--- src/rtl/fetch_unit_if.sv ---
// rtl/fetch_unit_if.sv - instruction memory request/response bundle for the fetch stage
interface fetch_unit_if #(
    parameter int XLEN = 32
);
    logic            imem_req;
    logic [XLEN-1:0] imem_addr;
    logic [XLEN-1:0] imem_rdata;
    logic            imem_valid;

    modport master (
        output imem_req,
        output imem_addr,
        input  imem_rdata,
        input  imem_valid
    );

    modport slave (
        input  imem_req,
        input  imem_addr,
        output imem_rdata,
        output imem_valid
    );
endinterface

--- src/rtl/fetch_unit.sv ---
// rtl/fetch_unit.sv - instruction fetch stage: program counter, instruction register, next-PC select
module fetch_unit #(
    parameter int              XLEN     = 32,
    parameter logic [XLEN-1:0] RESET_PC = 32'h0000_0000
) (
    input  logic            clk,
    input  logic            reset,
    fetch_unit_if.master    imem,
    input  logic [1:0]      PCSrc,
    input  logic [XLEN-1:0] PCTarget,
    input  logic [XLEN-1:0] ALUResult,
    input  logic            halt,
    output logic [XLEN-1:0] PC,
    output logic [XLEN-1:0] PCPlus4,
    output logic [XLEN-1:0] Instr,
    output logic            instr_valid,
    output logic [6:0]      op,
    output logic [2:0]      func3,
    output logic            func7_5,
    output logic            fetch_fault
);

    localparam logic [XLEN-1:0] NOP_WORD  = XLEN'(32'h0000_0013);
    localparam logic [XLEN-1:0] JALR_MASK = ~XLEN'(1);

    typedef enum logic [1:0] {
        S_FETCH = 2'd0,
        S_EXEC  = 2'd1,
        S_FAULT = 2'd2
    } state_t;

    state_t          state_q, state_d;
    logic [XLEN-1:0] pc_q, pc_d;
    logic [XLEN-1:0] instr_q, instr_d;
    logic            fault_q, fault_d;
    logic [XLEN-1:0] pc_plus4;
    logic [XLEN-1:0] next_pc;

    assign pc_plus4 = pc_q + XLEN'(4);

    // Reserved PCSrc code falls through to sequential flow.
    always_comb begin
        next_pc = pc_plus4;
        case (PCSrc)
            2'b01:   next_pc = PCTarget;
            2'b10:   next_pc = ALUResult & JALR_MASK;
            default: next_pc = pc_plus4;
        endcase
    end

    always_comb begin
        state_d = state_q;
        pc_d    = pc_q;
        instr_d = instr_q;
        fault_d = fault_q;
        case (state_q)
            S_FETCH: begin
                if (imem.imem_valid) begin
                    instr_d = imem.imem_rdata;
                    state_d = S_EXEC;
                end
            end
            S_EXEC: begin
                if (!halt) begin
                    pc_d = next_pc;
                    if (next_pc[1:0] != 2'b00) begin
                        fault_d = 1'b1;
                        state_d = S_FAULT;
                    end else begin
                        state_d = S_FETCH;
                    end
                end
            end
            default: begin
                state_d = S_FAULT;
            end
        endcase
    end

    always_ff @(posedge clk) begin
        if (reset) begin
            state_q <= S_FETCH;
            pc_q    <= RESET_PC;
            instr_q <= NOP_WORD;
            fault_q <= 1'b0;
        end else begin
            state_q <= state_d;
            pc_q    <= pc_d;
            instr_q <= instr_d;
            fault_q <= fault_d;
        end
    end

    // Request is masked while reset is held so a restart never overlaps a stale fetch.
    assign imem.imem_req  = (state_q == S_FETCH) && !reset;
    assign imem.imem_addr = pc_q;

    assign PC          = pc_q;
    assign PCPlus4     = pc_plus4;
    assign Instr       = instr_q;
    assign instr_valid = (state_q == S_EXEC);
    assign op          = instr_q[6:0];
    assign func3       = instr_q[14:12];
    assign func7_5     = instr_q[30];
    assign fetch_fault = fault_q;

endmodule
--- src/flat_wrapper.sv ---
// flat-port wrapper written by rule: the top's interface ports become plain ports
module fetch_unit_flat 
#(
    parameter int              XLEN     = 32,
    parameter logic [XLEN-1:0] RESET_PC = 32'h0000_0000
)
  (clk, reset, PCSrc, PCTarget, ALUResult, halt, PC, PCPlus4, Instr, instr_valid, op, func3, func7_5, fetch_fault, imem_imem_req, imem_imem_addr, imem_imem_rdata, imem_imem_valid);
  fetch_unit_if #(.XLEN(XLEN)) imem_i ();
  input  logic clk;
  input  logic reset;
  input  logic [1:0] PCSrc;
  input  logic [XLEN-1:0] PCTarget;
  input  logic [XLEN-1:0] ALUResult;
  input  logic halt;
  output logic [XLEN-1:0] PC;
  output logic [XLEN-1:0] PCPlus4;
  output logic [XLEN-1:0] Instr;
  output logic instr_valid;
  output logic [6:0] op;
  output logic [2:0] func3;
  output logic func7_5;
  output logic fetch_fault;
  output wire logic [$bits(imem_i.imem_req)-1:0] imem_imem_req;
  output wire logic [$bits(imem_i.imem_addr)-1:0] imem_imem_addr;
  input wire logic [$bits(imem_i.imem_rdata)-1:0] imem_imem_rdata;
  input wire logic [$bits(imem_i.imem_valid)-1:0] imem_imem_valid;
  assign imem_imem_req = imem_i.imem_req;
  assign imem_imem_addr = imem_i.imem_addr;
  assign imem_i.imem_rdata = imem_imem_rdata;
  assign imem_i.imem_valid = imem_imem_valid;
  fetch_unit #(.XLEN(XLEN), .RESET_PC(RESET_PC)) u_core (.clk(clk), .reset(reset), .imem(imem_i), .PCSrc(PCSrc), .PCTarget(PCTarget), .ALUResult(ALUResult), .halt(halt), .PC(PC), .PCPlus4(PCPlus4), .Instr(Instr), .instr_valid(instr_valid), .op(op), .func3(func3), .func7_5(func7_5), .fetch_fault(fetch_fault));
endmodule
--- config.mk ---
export PLATFORM = ihp-sg13g2
export DESIGN_NAME = fetch_unit_flat
export DESIGN_NICKNAME = d
export VERILOG_FILES = /design/src/rtl/fetch_unit_if.sv /design/src/rtl/fetch_unit.sv /design/src/flat_wrapper.sv
export SDC_FILE = /design/constraint.sdc
export NUM_CORES = 1
export LEC_CHECK = 0
export ABC_CLOCK_PERIOD_IN_PS = 3200
export BUFFER_PORTS_ARGS = -buffer_cell sg13g2_buf_2
export CORE_ASPECT_RATIO = 1.1
export CORE_MARGIN = 20
export CORE_UTILIZATION = 36
export DETAILED_ROUTE_END_ITERATION = 12
export GPL_TIMING_DRIVEN = 1
export PLACE_DENSITY = 0.72
export REMOVE_ABC_BUFFERS = 1
export SLEW_MARGIN = 20
export SYNTH_ARGS = -nofsm -noshare
export SYNTH_HDL_FRONTEND = slang
export SYNTH_SLANG_ARGS = --single-unit
--- constraint.sdc ---
create_clock -name clk -period 3.2 [get_ports clk]
set_input_delay 0 -clock clk [delete_from_list [all_inputs] [get_ports clk]]
set_output_delay 0 -clock clk [all_outputs]
set_load 0.02 [all_outputs]
==> flow_metrics.py, run 1 <==
metrics = {
    "status": {
        "status": "finished with violations",
        "violations": "max-fanout violations",
    },
    "global_route": {
        "grt_pass1_vias": 5410,
        "grt_start_max_net_pins": 17,
        "grt.total_usage_pct": 9.18,
        "grt_pass1_wl_um": 38400,
        "gr-total-overflow": 0,
        "grt_antenna_before_repair": 0,
    },
    "critical_path": {
        "startpoint_type": "flop",
        "cp.arrival_ps": 2120,
        "endpoint_kind": "output port",
        "crit_buf_inv": 4,
        "crit_chain": "nand3_1 > nor4_2 > buf_1 > buf_1 > buf_1 > nand2_1 > xnor2_1 > buf_2",
        "cpMostUsedCell": "buf_1",
        "max_stage_delay_ps": 380,
        "crit_type": "reg -> out",
        "worstPathRequired_ps": 3200,
        "slowest_stage": "nand3_1",
        "cp_top_family": "simple AND/OR/NAND/NOR gates",
        "cp_max_fo": 8,
    },
    "clock_network": {
        "cts_sinks": 67,
        "cts_buffers": 17,
        "root_buffer": "buf_8",
        "clk_pin_slew_ps": 30,
        "tritoncts": "built",
        "cts.htree.levels": 4,
        "clk_latency_ps": 290,
        "cts_max_path_buffers": 2,
    },
    "die": {
        "io_pins": 244,
        "die_area_um2": 37400,
        "die_w_um": 186,
        "coreArea_um2": 22600,
        "tap-cell-count": 0,
        "fp-row-count": 41,
        "initial_core_util_pct": 37.4,
        "die_height_um": 201,
    },
    "layout": {
        "finish.utilization_pct": 54.2,
        "post_layout_nonfiller_instances": 960,
        "area_growth_pct": 44.7,
        "final_nets": 1051,
        "layout_common_cells": "buf_2 (242), nand2_1 (95), dfrbpq_1 (67), tiehi (67), a21oi_1 (64)",
        "layout_commonest_cell": "buf_2",
        "antenna_cells": 0,
        "drive_gt1_share_pct": 27.4,
    },
    "sta": {
        "final-setup-viol-count": 0,
        "layout_setup_ws_ps": 1080,
        "worstMarginPinSlew_ps": 483,
        "finalHoldViolCount": 0,
        "min_period_ps": 2120,
        "rsz0062_at_grt": "false",
        "fmax_mhz": 471,
        "fin_crit_sh_pct": 66.4,
        "slew_viol_final": 0,
        "relSlewSlack_pct": 80.7,
        "tns_ps": 0,
        "fanout_violations": 1,
        "finClkSkew_ps": 3.89,
    },
    "yosys": {
        "synth_ff_type": "dfrbpq_1",
        "yosys_register_bits": 67,
        "yosysUniqueCellTypes": 30,
        "synth_warnings": 1,
        "synth_area_um2": 8460,
        "syn_avg_cell_area_um2": 13.5,
        "yosysSeqAreaShare_pct": 38.8,
        "synthCells": 626,
    },
    "routing": {
        "routedWlPerCell_um": 27.1,
        "top_layer": "Metal4",
        "antenna_left": 0,
        "wl_metal3_um": 12000,
        "via_per_inst": 5.44,
        "route.detailed.drc": 0,
        "vias": 5225,
        "wl_metal2_um": 13300,
        "dr_wl_metal4_um": 744,
        "detail_route.iter0.violations": 309,
        "drt-total-wl_um": 26000,
        "first_pass_iters": 4,
    },
    "placed_design": {
        "place_ws_ps": 1250,
        "dpl.hpwl_um": 20300,
        "place.gp.congestion": 0.611,
        "dp_cells": 884,
        "port-buffer-count": 242,
    },
    "job": {
        "drv_cap": 0,
    },
    "pwr": {
        "power_density_nw_per_um2": 214,
        "max-vdd-ir-drop_mv": 3.92,
        "power_leakage_nw": 733,
    },
    "hold_path": {
        "hold_class": "in -> reg",
    },
}
-- routing by layer --
layer | GRT usage, % | vias up
Metal1 | - | 2749
Metal2 | 22.3 | 2361
Metal3 | 15.0 | 115
Metal4 | 0.193 | 0
Metal5 | 0 | -
-- power by group --
group / internal, mW / switching [mW]
registers: 1.18 / 0.0211
clock network: 0.759 / 0.324
logic: 0.149 / 0.191
total: 2.09 / 0.536
-- Yosys cell counts, types with 8 or more instances --
cell type	number	share of area, %
a21oi_1	64	6.9
nand2b_1	12	1.3
nor4_1	8	1.0
buf_2	12	1.3
nand4_1	14	1.8
nor2b_1	9	0.96
nand3_1	23	2.5
xnor2_1	25	4.3
nand2_1	95	8.1
nor2_1	35	3.0
nor3_1	10	1.1
a221oi_1	8	1.4
o21ai_1	44	4.7
buf_1	90	7.7
a22oi_1	36	4.6
inv_1	16	1.0
dfrbpq_1	67	39
a21o_1	14	2.1
-- sequential cells by signal (all words and copies together) (netlist names) --
signal	cells
u_core.Instr	32
u_core.PC	32
u_core.state_q	2
u_core.fetch_fault	1
-- through the flow --
stage,hold WS (ps),area (um2),total power [mW]
5_1_grt,17.2,12200,2.71
4_1_cts,0.598,12200,2.64
6_report,10.3,12200,2.62
2_1_floorplan,52.7,8050,1.35
3_3_place_gp,170,10700,1.51
3_5_place_dp,175,10700,1.51
-- logic make-up (layout without fill, tap and decap cells) --
kind of cell	Yosys count	after routing	share of synthesized area [%]
AO/OA/AOI/OAI	166	166	19.7
XOR/XNOR	31	31	5.32
buffers and inverters	126	394	11.6
flip-flops	67	67	38.8
multiplexers	3	3	0.643
other	1	67	0.0858
AND/OR/NAND/NOR	232	232	23.9
-- worst register-to-register path, stage by stage (launching register included) --
cell           delay [ps]
dfrbpq_1              260
nand3_1               380
or4_1                 330
buf_1                 170
nor4_1                200
a221oi_1               70
dlygate4sd3_1         410
o21ai_1                70
-- worst paths after layout --
check,start,endpoint,cells past startpoint,slack (ps)
max,u_core.PC[4]$_SDFFE_PP0P_,PCPlus4[17],8,1080
min,PCTarget[22],u_core.PC[22]$_SDFFE_PP0P_,5,10
max reg2reg,u_core.PC[4]$_SDFFE_PP0P_,u_core.PC[19]$_SDFFE_PP0P_,7,1180
min reg2reg,u_core.fetch_fault$_SDFFE_PP0P_,u_core.fetch_fault$_SDFFE_PP0P_,2,300
-- cell type report --
cell class,count,area [um2]
Sequential cell,67,3280
Inverter,16,87.1
Fill cell,1284,10400
Multi-Input combinational cell,432,4190
Timing Repair Buffer,348,3380
Clock inverter,13,70.8
Tie cell,67,486
Clock buffer,17,749
-- timing repair --
item,4_1_cts,5_1_grt
setup buffers,0,0
hold endpoints to repair,40,0
resized for setup,0,0
hold buffers,46,0
(Power assumes the default switching activity.)
==> inputs of run 2 (changes only) <==
--- a/config.mk
+++ b/config.mk
@@ -5,14 +5,15 @@
 export SDC_FILE = /design/constraint.sdc
 export NUM_CORES = 1
 export LEC_CHECK = 0
-export ABC_CLOCK_PERIOD_IN_PS = 3200
+export ABC_AREA = 1
+export ABC_CLOCK_PERIOD_IN_PS = 2200
 export BUFFER_PORTS_ARGS = -buffer_cell sg13g2_buf_2
 export CORE_ASPECT_RATIO = 1.1
 export CORE_MARGIN = 20
 export CORE_UTILIZATION = 36
 export DETAILED_ROUTE_END_ITERATION = 12
 export GPL_TIMING_DRIVEN = 1
-export PLACE_DENSITY = 0.72
+export PLACE_DENSITY = 0.75
 export REMOVE_ABC_BUFFERS = 1
 export SLEW_MARGIN = 20
 export SYNTH_ARGS = -nofsm -noshare
==> constraint.sdc (replaced) <==
create_clock -name clk -period 2.2 [get_ports clk]
set_input_delay 0 -clock clk [delete_from_list [all_inputs] [get_ports clk]]
set_output_delay 0 -clock clk [all_outputs]
set_load 0.02 [all_outputs]
==> run 2 against run 1 <==
  * The flow finishes with violations (max-fanout violations, negative setup slack)
  * Non-clock buffer count up 47
  * Area after synthesis decreased by 19%
  * Die area shrank 16%
  * Critical path type unchanged
  * Largest power group unchanged
==> flow_metrics.py, run 2 <==
metrics = {
    "layout": {
        "area_growth_pct": 72.1,
        "antenna_cells": 0,
        "finish.utilization_pct": 64.2,
        "layout_commonest_cell": "buf_2",
        "final_nets": 969,
        "post_layout_nonfiller_instances": 878,
        "n_fill_cell": 888,
        "layout_common_cells": "buf_2 (246), inv_1 (78), dlygate4sd3_1 (75)",
        "fin_area_um2": 11700,
        "drive_gt1_share_pct": 32.6,
    },
    "yosys": {
        "synthCells": 461,
        "synth_common_cells": "buf_1 (73), dfrbpq_1 (67), inv_1 (65)",
        "yosysUniqueCellTypes": 20,
        "synth_most_common_cell": "buf_1",
        "synth_area_um2": 6810,
        "synth_area_leaders": "dfrbpq_1 (48%), a221oi_1 (11%), buf_1 (7.8%), a21oi_1 (6.3%), o21ai_1 (5.5%)",
        "yosys_register_bits": 67,
        "yosysSeqAreaShare_pct": 48.2,
        "synth_warnings": 1,
        "syn_avg_cell_area_um2": 14.8,
        "yosysTopAreaCellShare_pct": 48.2,
        "synth_ff_type": "dfrbpq_1",
        "synth_area_leader_cell": "dfrbpq_1",
    },
    "status": {
        "status": "finished with violations",
        "violations": "max-fanout violations, negative setup slack",
    },
    "routing": {
        "drt-total-wl_um": 24800,
        "detail_route.iter0.violations": 276,
        "first_pass_iters": 4,
        "antenna_left": 0,
        "via_per_inst": 5.32,
        "route.detailed.drc": 0,
        "vias": 4674,
        "routedWlPerCell_um": 28.3,
    },
    "critical_path": {
        "startpoint_type": "flop",
        "crit_chain": "nand3_1 > nor3_2 > nand4_1 > nor3_2 > nand4_1 > nor3_2 > nand4_1 > nor3_2 > nand4_1 > nor3_2 > nand3_1 > nand2b_1 > and2_1 > buf_8",
        "slowest_stage": "nand4_1",
        "crit_type": "reg -> out",
        "reg2reg_slack_ps": -140,
        "worstPathRequired_ps": 2200,
        "cp.arrival_ps": 2450,
        "cp_top_family": "simple AND/OR/NAND/NOR gates",
        "cpMostUsedCell": "nor3_2",
        "endpoint_kind": "output port",
        "cp_max_fo": 4,
        "max_stage_delay_ps": 200,
        "crit_buf_inv": 1,
    },
    "die": {
        "tap-cell-count": 0,
        "io_pins": 244,
        "die_area_um2": 31500,
        "coreArea_um2": 18300,
        "die_height_um": 184,
        "die_w_um": 171,
        "initial_core_util_pct": 37.3,
        "fp-row-count": 37,
    },
    "clock_network": {
        "cts_max_path_buffers": 2,
        "cts.htree.levels": 4,
        "cts_sinks": 67,
        "clk_latency_ps": 290,
        "cts_buffers": 17,
        "clk_pin_slew_ps": 30,
        "root_buffer": "buf_8",
        "tritoncts": "built",
    },
    "placed_design": {
        "place_ws_ps": -122,
        "place.gp.congestion": 0.636,
        "postPlaceCellArea_um2": 9380,
        "dpl.hpwl_um": 18000,
        "dp_cells": 754,
        "port-buffer-count": 242,
    },
    "sta": {
        "tns_ps": -1320,
        "layout_setup_ws_ps": -246,
        "whs_ps": 4.24,
        "worstMarginPinSlew_ps": 290,
        "fin_crit_sh_pct": 111,
        "slew_viol_final": 0,
        "fmax_mhz": 409,
        "min_period_ps": 2450,
        "fanout_violations": 1,
        "relSlewSlack_pct": 88.4,
        "final-setup-viol-count": 13,
        "finalHoldViolCount": 0,
        "finClkSkew_ps": 4.82,
        "rsz0062_at_grt": "true",
    },
    "global_route": {
        "grt_pass1_wl_um": 36500,
        "grt_start_max_net_pins": 17,
        "grt.total_usage_pct": 10.5,
        "grt_pass1_vias": 4835,
        "gr-total-overflow": 0,
        "grt_antenna_before_repair": 0,
    },
    "job": {
        "drv_cap": 0,
    },
    "pwr": {
        "max-vdd-ir-drop_mv": 7.96,
        "power_density_nw_per_um2": 341,
        "power.total_mw": 4.00,
        "power_leakage_nw": 519,
    },
    "hold_path": {
        "hold_class": "in -> reg",
    },
}
==> run 2: cell count changes in the layout (fill, tap and decap cells not counted), moves of 15 or more <==
cell,before,now
nor2_1,35,20
a22oi_1,36,4
a221oi_1,8,51
dlygate4sd3_1,46,75
nand2_1,95,35
a21oi_1,64,43
inv_1,29,78
==> run 2: worst reg2reg max path: stages, from the launching register on <==
cell      delay, ps
dfrbpq_1        180
nand3_1         120
nor3_2          110
nand4_1         170
nor3_2          130
nand4_1         160
nor3_2          110
nand4_1         170
nor3_2          150
nand4_1         200
nor3_2          180
nand3_1         180
nand2b_1        100
buf_1            90
nand3_1          90
a21oi_2          90
==> run 2: metal layers <==
layer / wire (um) / GRT usage (%)
Metal4: 1090 / 0.650
Metal5: 0 / 0
Metal2: 13100 / 27.5
Metal3: 10600 / 15.2
==> run 2: area by class of cell <==
cell class / instances / area, um2 / area share [%]
timing repair buffer: 395 / 4110 / 35.0
sequential: 67 / 3280 / 28.0
multi-input combinational: 254 / 2680 / 22.8
clock buffer: 17 / 749 / 6.39
tie: 67 / 486 / 4.15
inverter: 65 / 354 / 3.02
clock inverter: 13 / 70.8 / 0.603
==> run 2: worst paths after layout <==
path / from / end / cells after the start
worst max-delay path: u_core.PC[4]$_SDFFE_PP0P_ / PCPlus4[30] / 14
worst min-delay path: PCTarget[18] / u_core.PC[18]$_SDFFE_PP0P_ / 3
worst max register to register: u_core.PC[4]$_SDFFE_PP0P_ / u_core.PC[30]$_SDFFE_PP0P_ / 15
worst min register to register: u_core.Instr[10]$_SDFFE_PP0P_ / u_core.Instr[10]$_SDFFE_PP0P_ / 2
==> run 2: cell families (layout without fill, tap and decap cells) <==
family	Yosys count	after routing	share of synthesized area, %
XOR/XNOR	20	20	4.26
flip-flops	67	67	48.2
AND/OR/NAND/NOR	91	91	11.2
AO/OA/AOI/OAI	143	143	23.2
other	1	67	0.106
buffers and inverters	139	490	13.1
==> run 2: repair_timing <==
action                                 4_1_cts  5_1_grt
cloned                                       0        0
setup buffers                               21       13
pin swaps                                    6       11
hold buffers                                75        0
setup endpoints to repair                    7       24
resized for setup                            8       21
endpoints found under the hold margin       60        0
==> run 2: power by group <==
group	switching, mW	total (mW)	internal [mW]
sequential	0.0478	1.81	1.76
clock	0.457	1.56	1.10
combinational	0.354	0.635	0.281
total	0.859	4.00	3.14
==> inputs of run 3 (changes only) <==
--- a/config.mk
+++ b/config.mk
@@ -6,7 +6,7 @@
 export NUM_CORES = 1
 export LEC_CHECK = 0
 export ABC_AREA = 1
-export ABC_CLOCK_PERIOD_IN_PS = 2200
+export ABC_CLOCK_PERIOD_IN_PS = 2600
 export BUFFER_PORTS_ARGS = -buffer_cell sg13g2_buf_2
 export CORE_ASPECT_RATIO = 1.1
 export CORE_MARGIN = 20
==> constraint.sdc (replaced) <==
create_clock -name clk -period 2.6 [get_ports clk]
set_input_delay 0 -clock clk [delete_from_list [all_inputs] [get_ports clk]]
set_output_delay 0 -clock clk [all_outputs]
set_load 0.02 [all_outputs]
==> run 3 against run 2 <==
  * The flow finishes with violations (max-fanout violations)
  * Power down 15%
  * Die area unchanged
  * Combinational power fell by 15%
  * Via count increased by 3.3%
  * Setup slack better by 410 ps
  * Sequential power shrank 15%
  * Global-route usage hardly changed
  * Critical path depth is the same
  * Clock-buffer cell count did not move
  * Critical endpoint is now PCPlus4[31]
  * Highest routed layer is now Metal5
==> flow_metrics.py, run 3 (synthesized netlist as in run 2, its figures left out) <==
metrics = {
    "status": {
        "status": "finished with violations",
        "violations": "max-fanout violations",
    },
    "layout": {
        "n_fill_cell": 863,
        "drive_gt1_share_pct": 30.5,
        "area_growth_pct": 71.3,
        "layout_commonest_cell": "buf_2",
        "post_layout_nonfiller_instances": 878,
        "layout_common_cells": "buf_2 (243), dlygate4sd3_1 (85), inv_1 (78)",
        "fin_area_um2": 11700,
        "finish.utilization_pct": 63.9,
        "antenna_cells": 0,
        "final_nets": 969,
    },
    "placed_design": {
        "dpl.hpwl_um": 17800,
        "place.gp.congestion": 0.638,
        "place_ws_ps": -88.2,
        "postPlaceCellArea_um2": 9290,
        "dp_cells": 742,
        "port-buffer-count": 242,
    },
    "clock_network": {
        "clk_latency_ps": 290,
        "clk_pin_slew_ps": 30,
        "cts_sinks": 67,
        "cts_buffers": 17,
        "root_buffer": "buf_8",
        "cts_max_path_buffers": 2,
        "cts.htree.levels": 4,
        "tritoncts": "built",
    },
    "routing": {
        "routedWlPerCell_um": 28.6,
        "drt-total-wl_um": 25100,
        "wl_metal2_um": 13000,
        "detail_route.iter0.violations": 284,
        "wl_metal3_um": 10900,
        "vias": 4827,
        "dr_wl_metal4_um": 1240,
        "route.detailed.drc": 0,
        "first_pass_iters": 5,
        "via_per_inst": 5.50,
        "antenna_left": 0,
    },
    "global_route": {
        "grt_pass1_wl_um": 36300,
        "grt_pass1_vias": 4775,
        "gr-total-overflow": 0,
        "grt.total_usage_pct": 10.5,
        "grt_antenna_before_repair": 0,
        "grt_start_max_net_pins": 17,
    },
    "sta": {
        "final-setup-viol-count": 0,
        "fmax_mhz": 411,
        "layout_setup_ws_ps": 167,
        "tns_ps": 0,
        "slew_viol_final": 0,
        "finalHoldViolCount": 0,
        "fin_crit_sh_pct": 93.6,
        "worstMarginPinSlew_ps": 448,
        "rsz0062_at_grt": "true",
        "min_period_ps": 2430,
        "finClkSkew_ps": 4.95,
        "fanout_violations": 1,
        "whs_ps": 16.9,
        "relSlewSlack_pct": 82.1,
    },
    "die": {
        "tap-cell-count": 0,
        "die_area_um2": 31500,
        "die_w_um": 171,
        "io_pins": 244,
        "die_height_um": 184,
        "initial_core_util_pct": 37.3,
        "fp-row-count": 37,
        "coreArea_um2": 18300,
    },
    "critical_path": {
        "max_stage_delay_ps": 200,
        "worstPathRequired_ps": 2600,
        "crit_chain": "nand3_1 > nor3_2 > nand4_1 > nor3_2 > nand4_1 > nor3_2 > nand4_1 > nor3_2 > nand4_1 > nor3_2 > buf_2 > nand4_1 > and2_1 > buf_8",
        "slowest_stage": "dfrbpq_2",
        "crit_type": "reg -> out",
        "cp.arrival_ps": 2430,
        "cp_max_fo": 4,
        "startpoint_type": "flop",
        "endpoint_kind": "output port",
    },
    "pwr": {
        "max-vdd-ir-drop_mv": 5.02,
        "power_density_nw_per_um2": 291,
        "power.total_mw": 3.39,
        "power_leakage_nw": 523,
    },
    "hold_path": {
        "hold_class": "in -> reg",
    },
    "job": {
        "drv_cap": 0,
    },
}
[run 3: changes by cell type in the layout (fill, tap and decap cells not counted), sizes merged]
cell / previous run / this run
dlygate4sd3: 75 / 85
buf: 337 / 327
[run 3: routing by layer]
layer	global-route usage [%]	share of wire (%)
Metal2	26.9	52
Metal3	15.6	43
Metal4	0.823	4.9
Metal5	0	0.072
[run 3: worst paths after layout]
kind | endpoint | slack [ps] | depth (start not counted) | startpoint
setup / recovery | PCPlus4[31] | 170 | 14 | u_core.PC[4]$_SDFFE_PP0P_
hold / removal | u_core.PC[2]$_SDFFE_PP0P_ | 20 | 3 | ALUResult[2]
hold reg to reg | u_core.fetch_fault$_SDFFE_PP0P_ | 290 | 2 | u_core.fetch_fault$_SDFFE_PP0P_
setup reg to reg | u_core.PC[31]$_SDFFE_PP0P_ | 300 | 15 | u_core.PC[4]$_SDFFE_PP0P_
[run 3: repair_timing]
item,4_1_cts,5_1_grt
pin swaps,5,8
setup endpoints to repair,7,8
setup buffers,5,16
gates resized for setup,0,4
hold buffers,85,0
endpoints found under the hold margin,64,0
[run 3: area by class of cell]
cell class	instances	area [um2]	area share, %
Sequential cell	67	3280	28.1
Clock buffer	17	749	6.42
Timing Repair Buffer	395	4100	35.1
Inverter	65	354	3.03
Multi-Input combinational cell	254	2640	22.6
Clock inverter	13	70.8	0.606
Tie cell	67	486	4.16
[run 3: critical path: cells and delay by family, from the launching register on]
kind / cells / cell delay, ps
buffers and inverters: 2 / 210
and+or+nand+nor: 12 / 1740
DFF: 1 / 200
[run 3: power by group]
group | internal, mW | switching [mW]
Sequential | 1.49 | 0.0419
Combinational | 0.237 | 0.299
Clock | 0.934 | 0.392
